--- config.mk ---
export PLATFORM = asap7
export DESIGN_NAME = mult_sequencer_flat
export DESIGN_NICKNAME = d
export VERILOG_FILES = /design/src/rtl/mult_sequencer_if.sv /design/src/rtl/mult_sequencer.sv /design/src/flat_wrapper.sv
export SDC_FILE = /design/constraint.sdc
export NUM_CORES = 1
export LEC_CHECK = 0
export BUFFER_PORTS_ARGS = -buffer_cell BUFx2_ASAP7_75t_R
export CAP_MARGIN = 20
export CORE_ASPECT_RATIO = 1.1
export CORE_MARGIN = 2
export CORE_UTILIZATION = 43
export CORNER = WC
export CTS_CLUSTER_SIZE = 24
export DETAILED_ROUTE_END_ITERATION = 8
export PLACE_DENSITY_LB_ADDON = 0.1
export SYNTH_ARGS = -nofsm -noshare
export SYNTH_HDL_FRONTEND = slang
export SYNTH_SLANG_ARGS = --single-unit
export TNS_END_PERCENT = 5
--- constraint.sdc ---
# times in ps, capacitances in fF
create_clock -name clk -period 1880 [get_ports clk]
set_clock_uncertainty 20 [all_clocks]
set_input_delay 376 -clock clk [delete_from_list [all_inputs] [get_ports clk]]
set_output_delay 376 -clock clk [all_outputs]
set_load 2 [all_outputs]
--- src/rtl/mult_sequencer_if.sv ---
// Bus between the decode/datapath side and the multiply sequencer.
//
// Handshake: start is a one-cycle request that the sequencer accepts on a
// rising edge only while busy=0; a start seen while busy=1 is dropped.
// stall is the back-pressure: the pipeline must hold any HI/LO read
// (multcont 01/10) while stall=1. result is valid in any cycle where stall=0.
interface mult_sequencer_if #(
    parameter int WIDTH = 32
);
    logic             start;
    logic [WIDTH-1:0] srca;
    logic [WIDTH-1:0] srcb;
    logic             is_signed;
    logic [1:0]       multcont;
    logic [WIDTH-1:0] result;
    logic             stall;
    logic             busy;
    logic             done;

    // Pipeline side: issues multiplies and HI/LO reads.
    modport master (
        output start, srca, srcb, is_signed, multcont,
        input  result, stall, busy, done
    );

    // Sequencer side.
    modport slave (
        input  start, srca, srcb, is_signed, multcont,
        output result, stall, busy, done
    );
endinterface

--- src/rtl/mult_sequencer.sv ---
// Shift-add multiply sequencer owning the HI/LO register pair.
// Retires RADIX_BITS multiplier bits per cycle, so a product takes
// N = WIDTH/RADIX_BITS cycles regardless of operand values. RADIX_BITS must
// be 1, 2 or 4 and divide WIDTH.
// Optional feature: define MULT_SIGNED_EN to honour is_signed (sign-magnitude
// multiply with a final two's-complement negation); otherwise all products
// are unsigned and is_signed is ignored.
module mult_sequencer #(
    parameter int WIDTH      = 32,
    parameter int RADIX_BITS = 1
) (
    input  logic               clk,
    input  logic               reset,
    mult_sequencer_if.slave    bus,
    output logic               state_dbg
);

    localparam int N     = WIDTH / RADIX_BITS;
    localparam int CNT_W = $clog2(N + 1);
    localparam int PW    = 2 * WIDTH;

    typedef enum logic {
        IDLE = 1'b0,
        RUN  = 1'b1
    } state_t;

    state_t state;
    state_t state_next;

    // Accumulator and the multiplicand pre-shifted to the current digit
    // position, so each step is a plain add of multiplicand * digit.
    logic [PW-1:0]         acc;
    logic [PW-1:0]         mcand_sh;
    logic [WIDTH-1:0]      mplier;
    logic [CNT_W-1:0]      count;
    logic                  neg;
    logic [WIDTH-1:0]      hi;
    logic [WIDTH-1:0]      lo;
    logic                  done_q;

    logic                  accept;
    logic                  last_step;
    logic                  read;
    logic [RADIX_BITS-1:0] digit;
    logic [PW-1:0]         pp;
    logic [PW-1:0]         acc_sum;
    logic [PW-1:0]         product;
    logic [WIDTH-1:0]      mag_a;
    logic [WIDTH-1:0]      mag_b;
    logic                  sign_in;

`ifdef MULT_SIGNED_EN
    // Signed requests multiply magnitudes and remember the result sign.
    always_comb begin
        sign_in = bus.is_signed & (bus.srca[WIDTH-1] ^ bus.srcb[WIDTH-1]);
        mag_a   = (bus.is_signed && bus.srca[WIDTH-1]) ? -bus.srca : bus.srca;
        mag_b   = (bus.is_signed && bus.srcb[WIDTH-1]) ? -bus.srcb : bus.srcb;
    end
`else
    logic unused_is_signed;
    assign unused_is_signed = bus.is_signed;

    // Unsigned-only build: operands pass straight through.
    always_comb begin
        sign_in = 1'b0;
        mag_a   = bus.srca;
        mag_b   = bus.srcb;
    end
`endif

    // One shift-add step and the completed product (with sign fix-up).
    always_comb begin
        digit     = mplier[RADIX_BITS-1:0];
        pp        = mcand_sh * PW'(digit);
        acc_sum   = acc + pp;
        product   = neg ? -acc_sum : acc_sum;
        accept    = (state == IDLE) && bus.start;
        last_step = (state == RUN) && (count == CNT_W'(1));
    end

    // State register.
    always_ff @(posedge clk or negedge reset) begin
        if (!reset) begin
            state <= IDLE;
        end else begin
            state <= state_next;
        end
    end

    // Next-state logic: IDLE accepts a start, RUN lasts exactly N edges.
    always_comb begin
        state_next = state;
        case (state)
            IDLE: if (bus.start) state_next = RUN;
            RUN:  if (count == CNT_W'(1)) state_next = IDLE;
            default: state_next = IDLE;
        endcase
    end

    // Datapath: capture on accept, step while running, commit HI/LO at the end.
    always_ff @(posedge clk or negedge reset) begin
        if (!reset) begin
            acc      <= '0;
            mcand_sh <= '0;
            mplier   <= '0;
            count    <= '0;
            neg      <= 1'b0;
            hi       <= '0;
            lo       <= '0;
            done_q   <= 1'b0;
        end else begin
            done_q <= 1'b0;
            if (accept) begin
                acc      <= '0;
                mcand_sh <= {{WIDTH{1'b0}}, mag_a};
                mplier   <= mag_b;
                count    <= CNT_W'(N);
                neg      <= sign_in;
            end else if (state == RUN) begin
                acc      <= acc_sum;
                mcand_sh <= mcand_sh << RADIX_BITS;
                mplier   <= mplier >> RADIX_BITS;
                count    <= count - CNT_W'(1);
                if (last_step) begin
                    hi     <= product[PW-1:WIDTH];
                    lo     <= product[WIDTH-1:0];
                    done_q <= 1'b1;
                end
            end
        end
    end

    // Read mux and stall: a read stalls while a product is pending or starting.
    always_comb begin
        read       = (bus.multcont == 2'b01) || (bus.multcont == 2'b10);
        bus.busy   = (state == RUN);
        bus.done   = done_q;
        bus.stall  = read && ((state == RUN) || bus.start);
        state_dbg  = (state == RUN);
        case (bus.multcont)
            2'b01:   bus.result = hi;
            2'b10:   bus.result = lo;
            default: bus.result = '0;
        endcase
    end

endmodule

--- src/flat_wrapper.sv ---
// flat-port wrapper written by rule: the top's interface ports become plain ports
module mult_sequencer_flat 
#(
    parameter int WIDTH      = 32,
    parameter int RADIX_BITS = 1
)
  (clk, reset, state_dbg, bus_start, bus_srca, bus_srcb, bus_is_signed, bus_multcont, bus_result, bus_stall, bus_busy, bus_done);
  mult_sequencer_if #(.WIDTH(WIDTH)) bus_i ();
  input  logic clk;
  input  logic reset;
  output logic state_dbg;
  input wire logic [$bits(bus_i.start)-1:0] bus_start;
  input wire logic [$bits(bus_i.srca)-1:0] bus_srca;
  input wire logic [$bits(bus_i.srcb)-1:0] bus_srcb;
  input wire logic [$bits(bus_i.is_signed)-1:0] bus_is_signed;
  input wire logic [$bits(bus_i.multcont)-1:0] bus_multcont;
  output wire logic [$bits(bus_i.result)-1:0] bus_result;
  output wire logic [$bits(bus_i.stall)-1:0] bus_stall;
  output wire logic [$bits(bus_i.busy)-1:0] bus_busy;
  output wire logic [$bits(bus_i.done)-1:0] bus_done;
  assign bus_i.start = bus_start;
  assign bus_i.srca = bus_srca;
  assign bus_i.srcb = bus_srcb;
  assign bus_i.is_signed = bus_is_signed;
  assign bus_i.multcont = bus_multcont;
  assign bus_result = bus_i.result;
  assign bus_stall = bus_i.stall;
  assign bus_busy = bus_i.busy;
  assign bus_done = bus_i.done;
  mult_sequencer #(.WIDTH(WIDTH), .RADIX_BITS(RADIX_BITS)) u_core (.clk(clk), .reset(reset), .bus(bus_i), .state_dbg(state_dbg));
endmodule
==> reports/metrics.yaml, run 1 <==
clock_tree:
  numCtsBuffers: 17
  insertion_delay_ps: 126
  clockRootBuffer: "BUFx8"
  post_cts.repair.setup_buffers: 0
  cts-hold-fix-buffers: 0
  clkTransAtPathRegs_ps: 25
  cts.sinks: 232
  cts.path.max_buffers: 3
  h-tree-depth: 1
  cts_resized: 0
  cts_tree: "built"
synthesis:
  synth_seq_cells: 232
  seq_area_frac_synth_pct: 29.4
  ys_types: 49
  synth_area_leader_cell: "DFFASRHQNx1"
  yosys-top-cells-area: "DFFASRHQNx1 29%, XNOR2x2 8.5%, AOI21x1 5.4%, BUFx2 4.9%, OR3x1 4.4%"
  avgSynthCellArea_um2: 0.132
  syn_inst: 2263
  synth_top_area_share_pct: 29.4
  syn_area_um2: 300
  yosys_warnings: 1
critical_path:
  reg2regPathDepth: 12
  cp.required_ps: 1484
  cp_data_arrival_time_ps: 799
  cp-start-kind: "input pin"
  end_kind: "output port"
  crit_type: "in -> out"
  crit_fanout: 20
timing:
  max_slew.worst_pin.slew_ps: 295
  slew_viol_final: 0
  rsz0062_at_grt: "no"
  slew_headroom_pct: 7.72
  fin_crit_sh_pct: 63.5
  final-setup-viol-count: 0
  finalSetupTns_ps: 0
  finalCriticalPeriod_ps: 1195
  clock.fmax_ghz: 0.837
  hold_viol_final: 0
cells_and_area:
  nets: 2484
  final-seq-area_um2: 87.9
  multiInputGateArea_um2: 189
  area_growth_pct: 5.62
  fin_util_pct: 46.2
  fill_cells: 3598
  n_antenna_cell: 0
  drive_gt1_share_pct: 35.0
placed_design:
  place_hpwl_um: 5850
  gp_congestion: 0.616
  io_buffers: 104
die:
  die_x_um: 29.2
  pin_count: 106
  initial_core_util_pct: 43.7
  coreArea_um2: 685
  std_cell_rows: 101
  dieArea_um2: 924
  die_y_um: 31.7
power_and_ir_drop:
  vdd_drop_max_v: 0.00126
  p_leak_nw: 3090
  p_per_area_nw_per_um2: 3730
global_route:
  global_route.usage.m3_pct: 20.5
  grt_pass1_wl_um: 11500
  grt.busiest_layer: "M2"
  overflow: 0
  m4_usage_pct: 1.82
  grt_pass1_vias: 19100
  grt_max_degree: 74
  grt_use_total_pct: 9.74
  m2_usage_pct: 23.1
drt:
  m3WireLength_um: 3960
  wirelength_um: 7840
  vias: 22200
  antenna_left: 0
  drt_iter0_markers: 757
  drc_errors: 0
  wl_per_cell_um: 2.93
  m2_length_um: 3040
  wl_m4_um: 640
  drt-pass1-iter-count: 4
  vias_per_cell: 8.28
min_path:
  min_path_type: "reg -> reg"
  hold_depth: 1
outcome:
  status: "complete, no violations"
flow_run:
  max_cap_violations: 0
-- worst max-delay path: stages --
cell	delay, ps
BUFx2	20
INVx1	14
NAND2x1	127
BUFx2	153
OAI22x1	44
BUFx2	47
-- flip-flops by register name (all words and copies together) (netlist names) --
signal and cells:
u_core.acc 64, u_core.bus.busy 1, u_core.bus.done 1, u_core.count 6
u_core.hi 32, u_core.lo 32, u_core.mcand_sh 64, u_core.mplier 32
-- layout by cell type (no fill, tap or decap), types with 43 or more instances in the layout --
master / synthesis / layout
OR2x2: 118 / 118
OAI21x1: 43 / 43
OA21x2: 121 / 121
OR4x1: 66 / 66
MAJx2: 60 / 60
XNOR2x2: 158 / 158
OR3x1: 149 / 149
OAI22x1: 64 / 64
NOR2x1: 93 / 93
TIEHIx1: 1 / 232
BUFx2: 201 / 109
INVx1: 128 / 125
AND3x1: 63 / 63
AOI21x1: 138 / 138
AND2x2: 79 / 79
DFFASRHQNx1: 232 / 232
AO21x1: 147 / 147
OA211x2: 78 / 78
NAND2x1: 109 / 109
-- synthesized netlist by cell type (all sizes together) --
cell,instances
AND2,79
AND3,63
AND4,7
AND5,3
AO21,148
AO211,21
AO22,37
AO221,14
AO222,1
AO31,12
AO32,7
AO33,2
AOI21,138
AOI211,5
AOI22,2
AOI221,2
BUF,225
DFFASRHQN,232
FA,1
INV,130
MAJ,60
NAND2,109
NAND3,6
NOR2,93
NOR3,4
OA21,121
OA211,78
OA22,15
OA221,3
OA222,8
OA31,5
OAI21,43
OAI22,64
OR2,118
OR3,149
OR4,66
OR5,21
TIEHI,1
XNOR2,166
XOR2,4
-- layout make-up --
| class | instances | share of cell area, % |
|---|---|---|
| multi-input cells | 1675 | 59.7 |
| flip-flops and latches | 232 | 27.8 |
| tie cells | 232 | 3.21 |
| repair buffers | 125 | 3.10 |
| well taps | 253 | 2.33 |
| inverters | 130 | 1.85 |
| clock buffers | 19 | 1.67 |
| clock inverters | 10 | 0.373 |
-- layer usage --
layer	vias up	share of wire (%)
M1	8044	-
M2	12800	39
M3	1183	51
M4	115	8.2
M5	2	2.6
M6	0	0
M7	-	0
-- cell families (layout without fill, tap and decap cells) --
kind of cell               after synthesis  after routing  share of synthesized area [%]
other                                    1            232                         0.0146
buffers and inverters                  355            284                           7.60
adders and majority gates               61             61                           2.70
and+or+nand+nor                        718            718                           21.9
DFF                                    232            232                           29.4
AOI/OAI and AO/OA                      726            726                           29.3
xor gates and xnor gates               170            170                           9.14
-- worst paths after layout --
check / end / from / slack [ps]
max: bus_result[2] / bus_multcont[1] / 685
min: u_core.mplier[15] / u_core.mplier[16] / 55
max reg2reg: u_core.acc[45] / u_core.mplier[0] / 810
min reg2reg: u_core.mplier[15] / u_core.mplier[16] / 55
max in group asynchronous: u_core.acc[5] / reset / 1247
min in group asynchronous: u_core.bus.done / reset / 246
-- through the flow --
step                instance area, µm²  total power (W)  hold slack [ps]  worst slack (ps)  instances
global placement                   310          0.00108             58.7               697       2647
CTS                                316          0.00118             54.3               691       2676
floorplan                          310         0.000971             57.7               932       2494
global route                       316          0.00122             56.3               672       2676
detailed placement                 310          0.00108             60.2               693       2647
finish                             316          0.00118             54.8               685       2676
-- power breakdown --
part / switching (W) / internal [W]
sequential: 0.000113 / 0.000205
combinational: 0.000369 / 0.000395
clock: 0.0000460 / 0.0000488
total: 0.000528 / 0.000648
Power figures use the tool's default switching activity.
==> run 2, diff against run 1 <==
==> constraint.sdc (replaced) <==
# times in ps, capacitances in fF
create_clock -name clk -period 1008 [get_ports clk]
set_clock_uncertainty 20 [all_clocks]
set_input_delay 201.6 -clock clk [delete_from_list [all_inputs] [get_ports clk]]
set_output_delay 201.6 -clock clk [all_outputs]
set_load 2 [all_outputs]
==> run 2 against run 1 <==
Against the previous run: core utilization grew 0.18 points; clock power is 91% higher; worst setup slack lost 570 ps; sequential share of layout area decreased by 0.11 points; worst hold slack worse by 0.20 ps.
==> reports/metrics.yaml, run 2 (synthesized netlist as in run 1, its figures left out) <==
outcome:
  status: "complete, no violations"
clock_tree:
  insertion_delay_ps: 126  # about the same
  cts-hold-fix-buffers: 0  # unchanged
  cts.path.max_buffers: 3  # unchanged
  numCtsBuffers: 16  # -1
  clockRootBuffer: "BUFx8"
  clkTransAtPathRegs_ps: 25  # about the same
  cts_resized: 0  # unchanged
  post_cts.repair.setup_buffers: 0  # unchanged
  cts.sinks: 232  # unchanged
  cts_tree: "built"
  h-tree-depth: 1  # unchanged
global_route:
  grt_use_total_pct: 9.83  # +0.089 points
  grt_pass1_wl_um: 11600  # +0.91%
  grt_pass1_vias: 19700  # +3.1%
  overflow: 0  # unchanged
  grt_max_degree: 80  # +8.1%
min_path:
  min_path_type: "reg -> reg"
  hold_depth: 1  # unchanged
drt:
  drc_errors: 0  # unchanged
  m3WireLength_um: 4030  # +1.7%
  wirelength_um: 7920  # +1.0%
  drt-pass1-iter-count: 4  # unchanged
  wl_m4_um: 691  # +8.0%
  wl_per_cell_um: 2.95  # +0.72%
  drt_iter0_markers: 567  # -25%
  vias_per_cell: 8.35  # +0.90%
  vias: 22400  # +1.2%
  antenna_left: 0  # unchanged
  m2_length_um: 3000  # -1.1%
timing:
  clock.fmax_ghz: 1.12
  fin_crit_sh_pct: 88.9
  max_slew.worst_pin.slew_ps: 235  # -60.2 ps
  finalCriticalPeriod_ps: 897
  rsz0062_at_grt: "no"
  final-setup-viol-count: 0  # unchanged
  slew_viol_final: 0  # unchanged
  slew_headroom_pct: 26.5  # +19 points
  finalSetupTns_ps: 0  # unchanged
  hold_viol_final: 0  # unchanged
power_and_ir_drop:
  p_leak_nw: 3110  # +0.76%
  p_per_area_nw_per_um2: 6860  # +84%
  vdd_drop_max_v: 0.00188  # +49%
critical_path:
  cp-start-kind: "flop"
  cp_data_arrival_time_ps: 966  # +167 ps
  cp.required_ps: 1077  # -407 ps
  crit_fanout: 79  # +300%
  reg2regPathDepth: 12  # unchanged
  end_kind: "flop"
  crit_type: "reg -> reg"
die:
  die_x_um: 29.2  # unchanged
  pin_count: 106  # unchanged
  die_y_um: 31.7  # unchanged
  dieArea_um2: 924  # unchanged
  initial_core_util_pct: 43.7  # unchanged
  std_cell_rows: 101  # unchanged
  coreArea_um2: 685  # unchanged
cells_and_area:
  n_antenna_cell: 0  # unchanged
  area_growth_pct: 6.04
  final_cell_mix: "232 x DFFASRHQNx1, 232 x TIEHIx1, 158 x XNOR2x2"
  drive_gt1_share_pct: 35.2  # +0.21 points
  nets: 2492  # +0.32%
  stdcell_count: 2684  # +0.30%
  fin_util_pct: 46.4  # +0.18 points
  largestRegisters: "u_core.acc: 64 flops, u_core.mcand_sh: 64 flops"
placed_design:
  place_hpwl_um: 5890  # +0.65%
  gp_congestion: 0.604  # -2.1%
  io_buffers: 104  # unchanged
  placed_cells: 2656  # +0.34%
flow_run:
  max_cap_violations: 0  # unchanged
-- run 2: stage by stage --
| step | power, W | hold WS (ps) | cell area (µm²) | setup WS (ps) |
|---|---|---|---|---|
| floorplan | 0.00181 | 57.7 | 310 | 253 |
| global placement | 0.00198 | 59.4 | 311 | 138 |
| detailed placement | 0.00199 | 60.3 | 311 | 132 |
| CTS | 0.00218 | 56.5 | 318 | 129 |
| global route | 0.00226 | 56.8 | 318 | 96.2 |
| finish | 0.00218 | 54.6 | 318 | 111 |
-- run 2: critical path, cell delays in order (launching register included) --
cell         delay (ps)
DFFASRHQNx1         132
BUFx6f              110
BUFx5               121
NOR2x1               38
XNOR2x2              67
NAND2x1              31
OR3x1                58
OR4x1                70
OR3x1                49
AO21x1               36
AND3x1               29
XNOR2x1              39
OAI21x1              21
-- run 2: per-layer routing --
| layer | GRT usage, % | part of all wire, % | vias to the layer above |
|---|---|---|---|
| M7 | 0 | 0 | - |
| M6 | 0 | 0 | 0 |
| M5 | 1.73 | 2.4 | 2 |
| M4 | 2.21 | 8.7 | 126 |
| M3 | 21.1 | 51 | 1205 |
| M2 | 22.5 | 38 | 13000 |
| M1 | - | - | 8059 |
-- run 2: path summary, 6_finish.rpt --
| kind | startpoint | endpoint | slack (ps) |
|---|---|---|---|
| setup / recovery | u_core.mplier[0] | u_core.acc[63] | 111 |
| hold / removal | u_core.mplier[12] | u_core.mplier[11] | 55 |
| setup reg to reg | u_core.mplier[0] | u_core.acc[63] | 111 |
| hold reg to reg | u_core.mplier[12] | u_core.mplier[11] | 55 |
| max in group asynchronous | reset | u_core.mcand_sh[5] | 691 |
| min in group asynchronous | reset | u_core.bus.done | 59 |
-- run 2: layout make-up --
| type | instances | area, µm² |
|---|---|---|
| Clock inverter | 7 | 1.12 |
| Clock buffer | 21 | 5.67 |
| Multi-Input combinational cell | 1675 | 189 |
| Tap cell | 253 | 7.38 |
| Tie cell | 232 | 10.1 |
| Fill cell | 3518 | 367 |
| Inverter | 130 | 5.85 |
| Timing Repair Buffer | 134 | 10.7 |
| Sequential cell | 232 | 87.9 |
-- run 2: report_power, final --
group / internal [W] / switching (W)
Sequential: 0.000381 / 0.000209
Combinational: 0.000735 / 0.000669
Clock: 0.0000955 / 0.0000852
Total: 0.00121 / 0.000964
==> run 3, diff against run 2 <==
--- a/config.mk
+++ b/config.mk
@@ -9,8 +9,9 @@
 export CAP_MARGIN = 20
 export CORE_ASPECT_RATIO = 1.1
 export CORE_MARGIN = 2
-export CORE_UTILIZATION = 43
+export CORE_UTILIZATION = 57
 export CORNER = WC
+export CTS_CLUSTER_DIAMETER = 20
 export CTS_CLUSTER_SIZE = 24
 export DETAILED_ROUTE_END_ITERATION = 8
 export PLACE_DENSITY_LB_ADDON = 0.1
==> constraint.sdc (replaced) <==
# times in ps, capacitances in fF
create_clock -name clk -period 1008 [get_ports clk]
set_clock_uncertainty 20 [all_clocks]
set_input_delay 0 -clock clk [delete_from_list [all_inputs] [get_ports clk]]
set_output_delay 0 -clock clk [all_outputs]
set_load 2 [all_outputs]
==> run 3 against run 2 <==
Against the previous run: register-to-register slack improved by 9 ps; first-iteration DRC count rose by 29%; non-clock buffer count up 257; clock-buffer cell count shrank 8; total power is 1.5% lower; critical path depth did not move; critical endpoint is now u_core.acc[57].
==> reports/metrics.yaml, run 3 (synthesized netlist as in run 1, its figures left out) <==
power_and_ir_drop:
  total_power_w: 0.00215  # -1.5%
  p_per_area_nw_per_um2: 6480  # -5.6%
  vdd_drop_max_v: 0.00400  # +110%
  p_leak_nw: 3380  # +8.7%
cells_and_area:
  n_antenna_cell: 0  # unchanged
  area_growth_pct: 10.7
  fill_cells: 2701  # -23%
  layout_commonest_cell: "BUFx2"
  nets: 2746  # +10%
  drive_gt1_share_pct: 41.1  # +5.9 points
  final-seq-area_um2: 87.9  # unchanged
  largestRegisters: "u_core.acc: 64 flops, u_core.mcand_sh: 64 flops"
  fin_util_pct: 64.1  # +18 points
  design_area_um2: 331  # +4.4%
  multiInputGateArea_um2: 189  # unchanged
  final_cell_mix: "370 x BUFx2, 232 x DFFASRHQNx1, 232 x TIEHIx1"
critical_path:
  crit_fanout: 33  # -58%
  end_kind: "flop"
  cp.required_ps: 1062  # -15 ps
  r2r_end: "u_core.acc[57]"
  regToRegSetupSlack_ps: 121  # +9 ps
  reg2regPathDepth: 12  # unchanged
  cp_data_arrival_time_ps: 941  # -24 ps
  r2r_start: "u_core.mplier[0]"
  cp-start-kind: "flop"
  crit_type: "reg -> reg"
die:
  dieArea_um2: 725  # -22%
  initial_core_util_pct: 57.9  # +14 points
  pin_count: 106  # unchanged
  std_cell_rows: 88  # -13%
  die_x_um: 25.9  # -11%
  die_y_um: 28.0  # -11%
  coreArea_um2: 517  # -24%
drt:
  drt-pass1-iter-count: 4  # unchanged
  vias_per_cell: 8.26  # -1.1%
  antenna_left: 0  # unchanged
  drt_iter0_markers: 731  # +29%
  wl_per_cell_um: 2.65  # -10%
  vias: 23500  # +5.0%
  m3WireLength_um: 3970  # -1.4%
  m2_length_um: 2570  # -14%
  wl_m4_um: 858  # +24%
  drc_errors: 0  # unchanged
  wirelength_um: 7560  # -4.5%
timing:
  fin_crit_sh_pct: 88.0  # -0.93 points
  clock.fmax_ghz: 1.13  # +1.1%
  finalCriticalPeriod_ps: 887  # -9.33 ps
  hold_viol_final: 0  # unchanged
  rsz0062_at_grt: "no"
  fin_ws_ps: 121  # +9.33 ps
  slew_headroom_pct: 15.1  # -11 points
  finalSetupTns_ps: 0  # unchanged
  slew_viol_final: 0  # unchanged
  max_slew.worst_pin.slew_ps: 272  # +36.5 ps
  final-setup-viol-count: 0  # unchanged
clock_tree:
  cts_tree: "built"
  numCtsBuffers: 13  # -3
  cts.path.max_buffers: 3  # unchanged
  clkTransAtPathRegs_ps: 23  # about the same
  h-tree-depth: 1  # unchanged
  post_cts.repair.setup_buffers: 0  # unchanged
  insertion_delay_ps: 119  # -7 ps
  cts.sinks: 232  # unchanged
  clockRootBuffer: "BUFx8"
min_path:
  min_path_type: "in -> async"
flow_run:
  max_cap_violations: 0  # unchanged
global_route:
  grt_use_total_pct: 12.0  # +2.2 points
  grt_pass1_vias: 20700  # +5.2%
  grt_pass1_wl_um: 11500  # -1.2%
  overflow: 0  # unchanged
  grt_max_degree: 85  # +6.3%
outcome:
  status: "complete, no violations"
placed_design:
  io_buffers: 104  # unchanged
  gp_congestion: 0.634  # +5.1%
  placed_area_um2: 308  # -0.88%
  dp_slack_ps: 143  # +11.5 ps
  place_hpwl_um: 5410  # -8.2%
-- run 3: changes by cell type in the layout (fill, tap and decap cells not counted), moves of 3 or more --
cell	previous run	this run
BUFx5	12	9
BUFx3	8	4
BUFx6f	3	6
BUFx16f	14	10
BUFx2	111	370
-- run 3: stage by stage --
| stage | cells | hold slack, ps |
|---|---|---|
| finish | 2850 | 0.195 |
| global route | 2850 | 4.35 |
| CTS | 2850 | 2.91 |
| detailed placement | 2572 | 4.35 |
| global placement | 2572 | 5.59 |
| floorplan | 2494 | -48.2 |
-- run 3: timing repair --
| item | CTS | global route |
|---|---|---|
| hold buffers | 264 | 0 |
| hold endpoints to repair | 207 | 0 |
| endpoints found under the setup margin | 0 | 0 |
-- run 3: worst max-delay path, cell delays in order (launching register included) --
cell and delay [ps]:
DFFASRHQNx1 140, BUFx6f 77, BUFx2 120, AOI21x1 39
OR3x1 63, OA21x2 34, AO221x1 55, OA222x2 58
AOI211x1 39, OR2x2 53, AOI211x1 45, XNOR2x2 57
OAI22x1 22
-- run 3: where the power goes --
part	total, W	internal, W	switching [W]
Combinational	0.00142	0.000748	0.000669
Clock	0.000135	0.0000619	0.0000725
Sequential	0.000592	0.000381	0.000210
-- run 3: final cells by class --
| class | count | share of cell area (%) |
|---|---|---|
| multi-input cells | 1675 | 56.9 |
| flip-flops and latches | 232 | 26.5 |
| repair buffers | 391 | 8.93 |
| tie cells | 232 | 3.06 |
| inverters | 130 | 1.76 |
| well taps | 176 | 1.55 |
| clock buffers | 13 | 1.13 |
| clock inverters | 1 | 0.0968 |
-- run 3: metal layers --
layer / track usage [%] / part of all wire (%) / vias up
M1: - / - / 8555
M2: 27.5 / 34 / 13300
M3: 26.3 / 53 / 1569
M4: 2.36 / 11 / 116
M5: 1.83 / 2.1 / 0
M6: 0 / 0 / 0
M7: 0 / 0 / -
-- run 3: how the worst max path moves through the flow --
stage	from	to	slack, ps	depth (start not counted)
detailed placement	u_core.mplier[0]	u_core.acc[57]	143	12
finish	u_core.mplier[0]	u_core.acc[57]	121	12
global route	u_core.mplier[0]	u_core.acc[57]	102	12
global placement	u_core.mplier[0]	u_core.acc[57]	156	12
floorplan	u_core.mplier[0]	u_core.acc[36]	253	15
CTS	u_core.mplier[0]	u_core.acc[57]	136	12
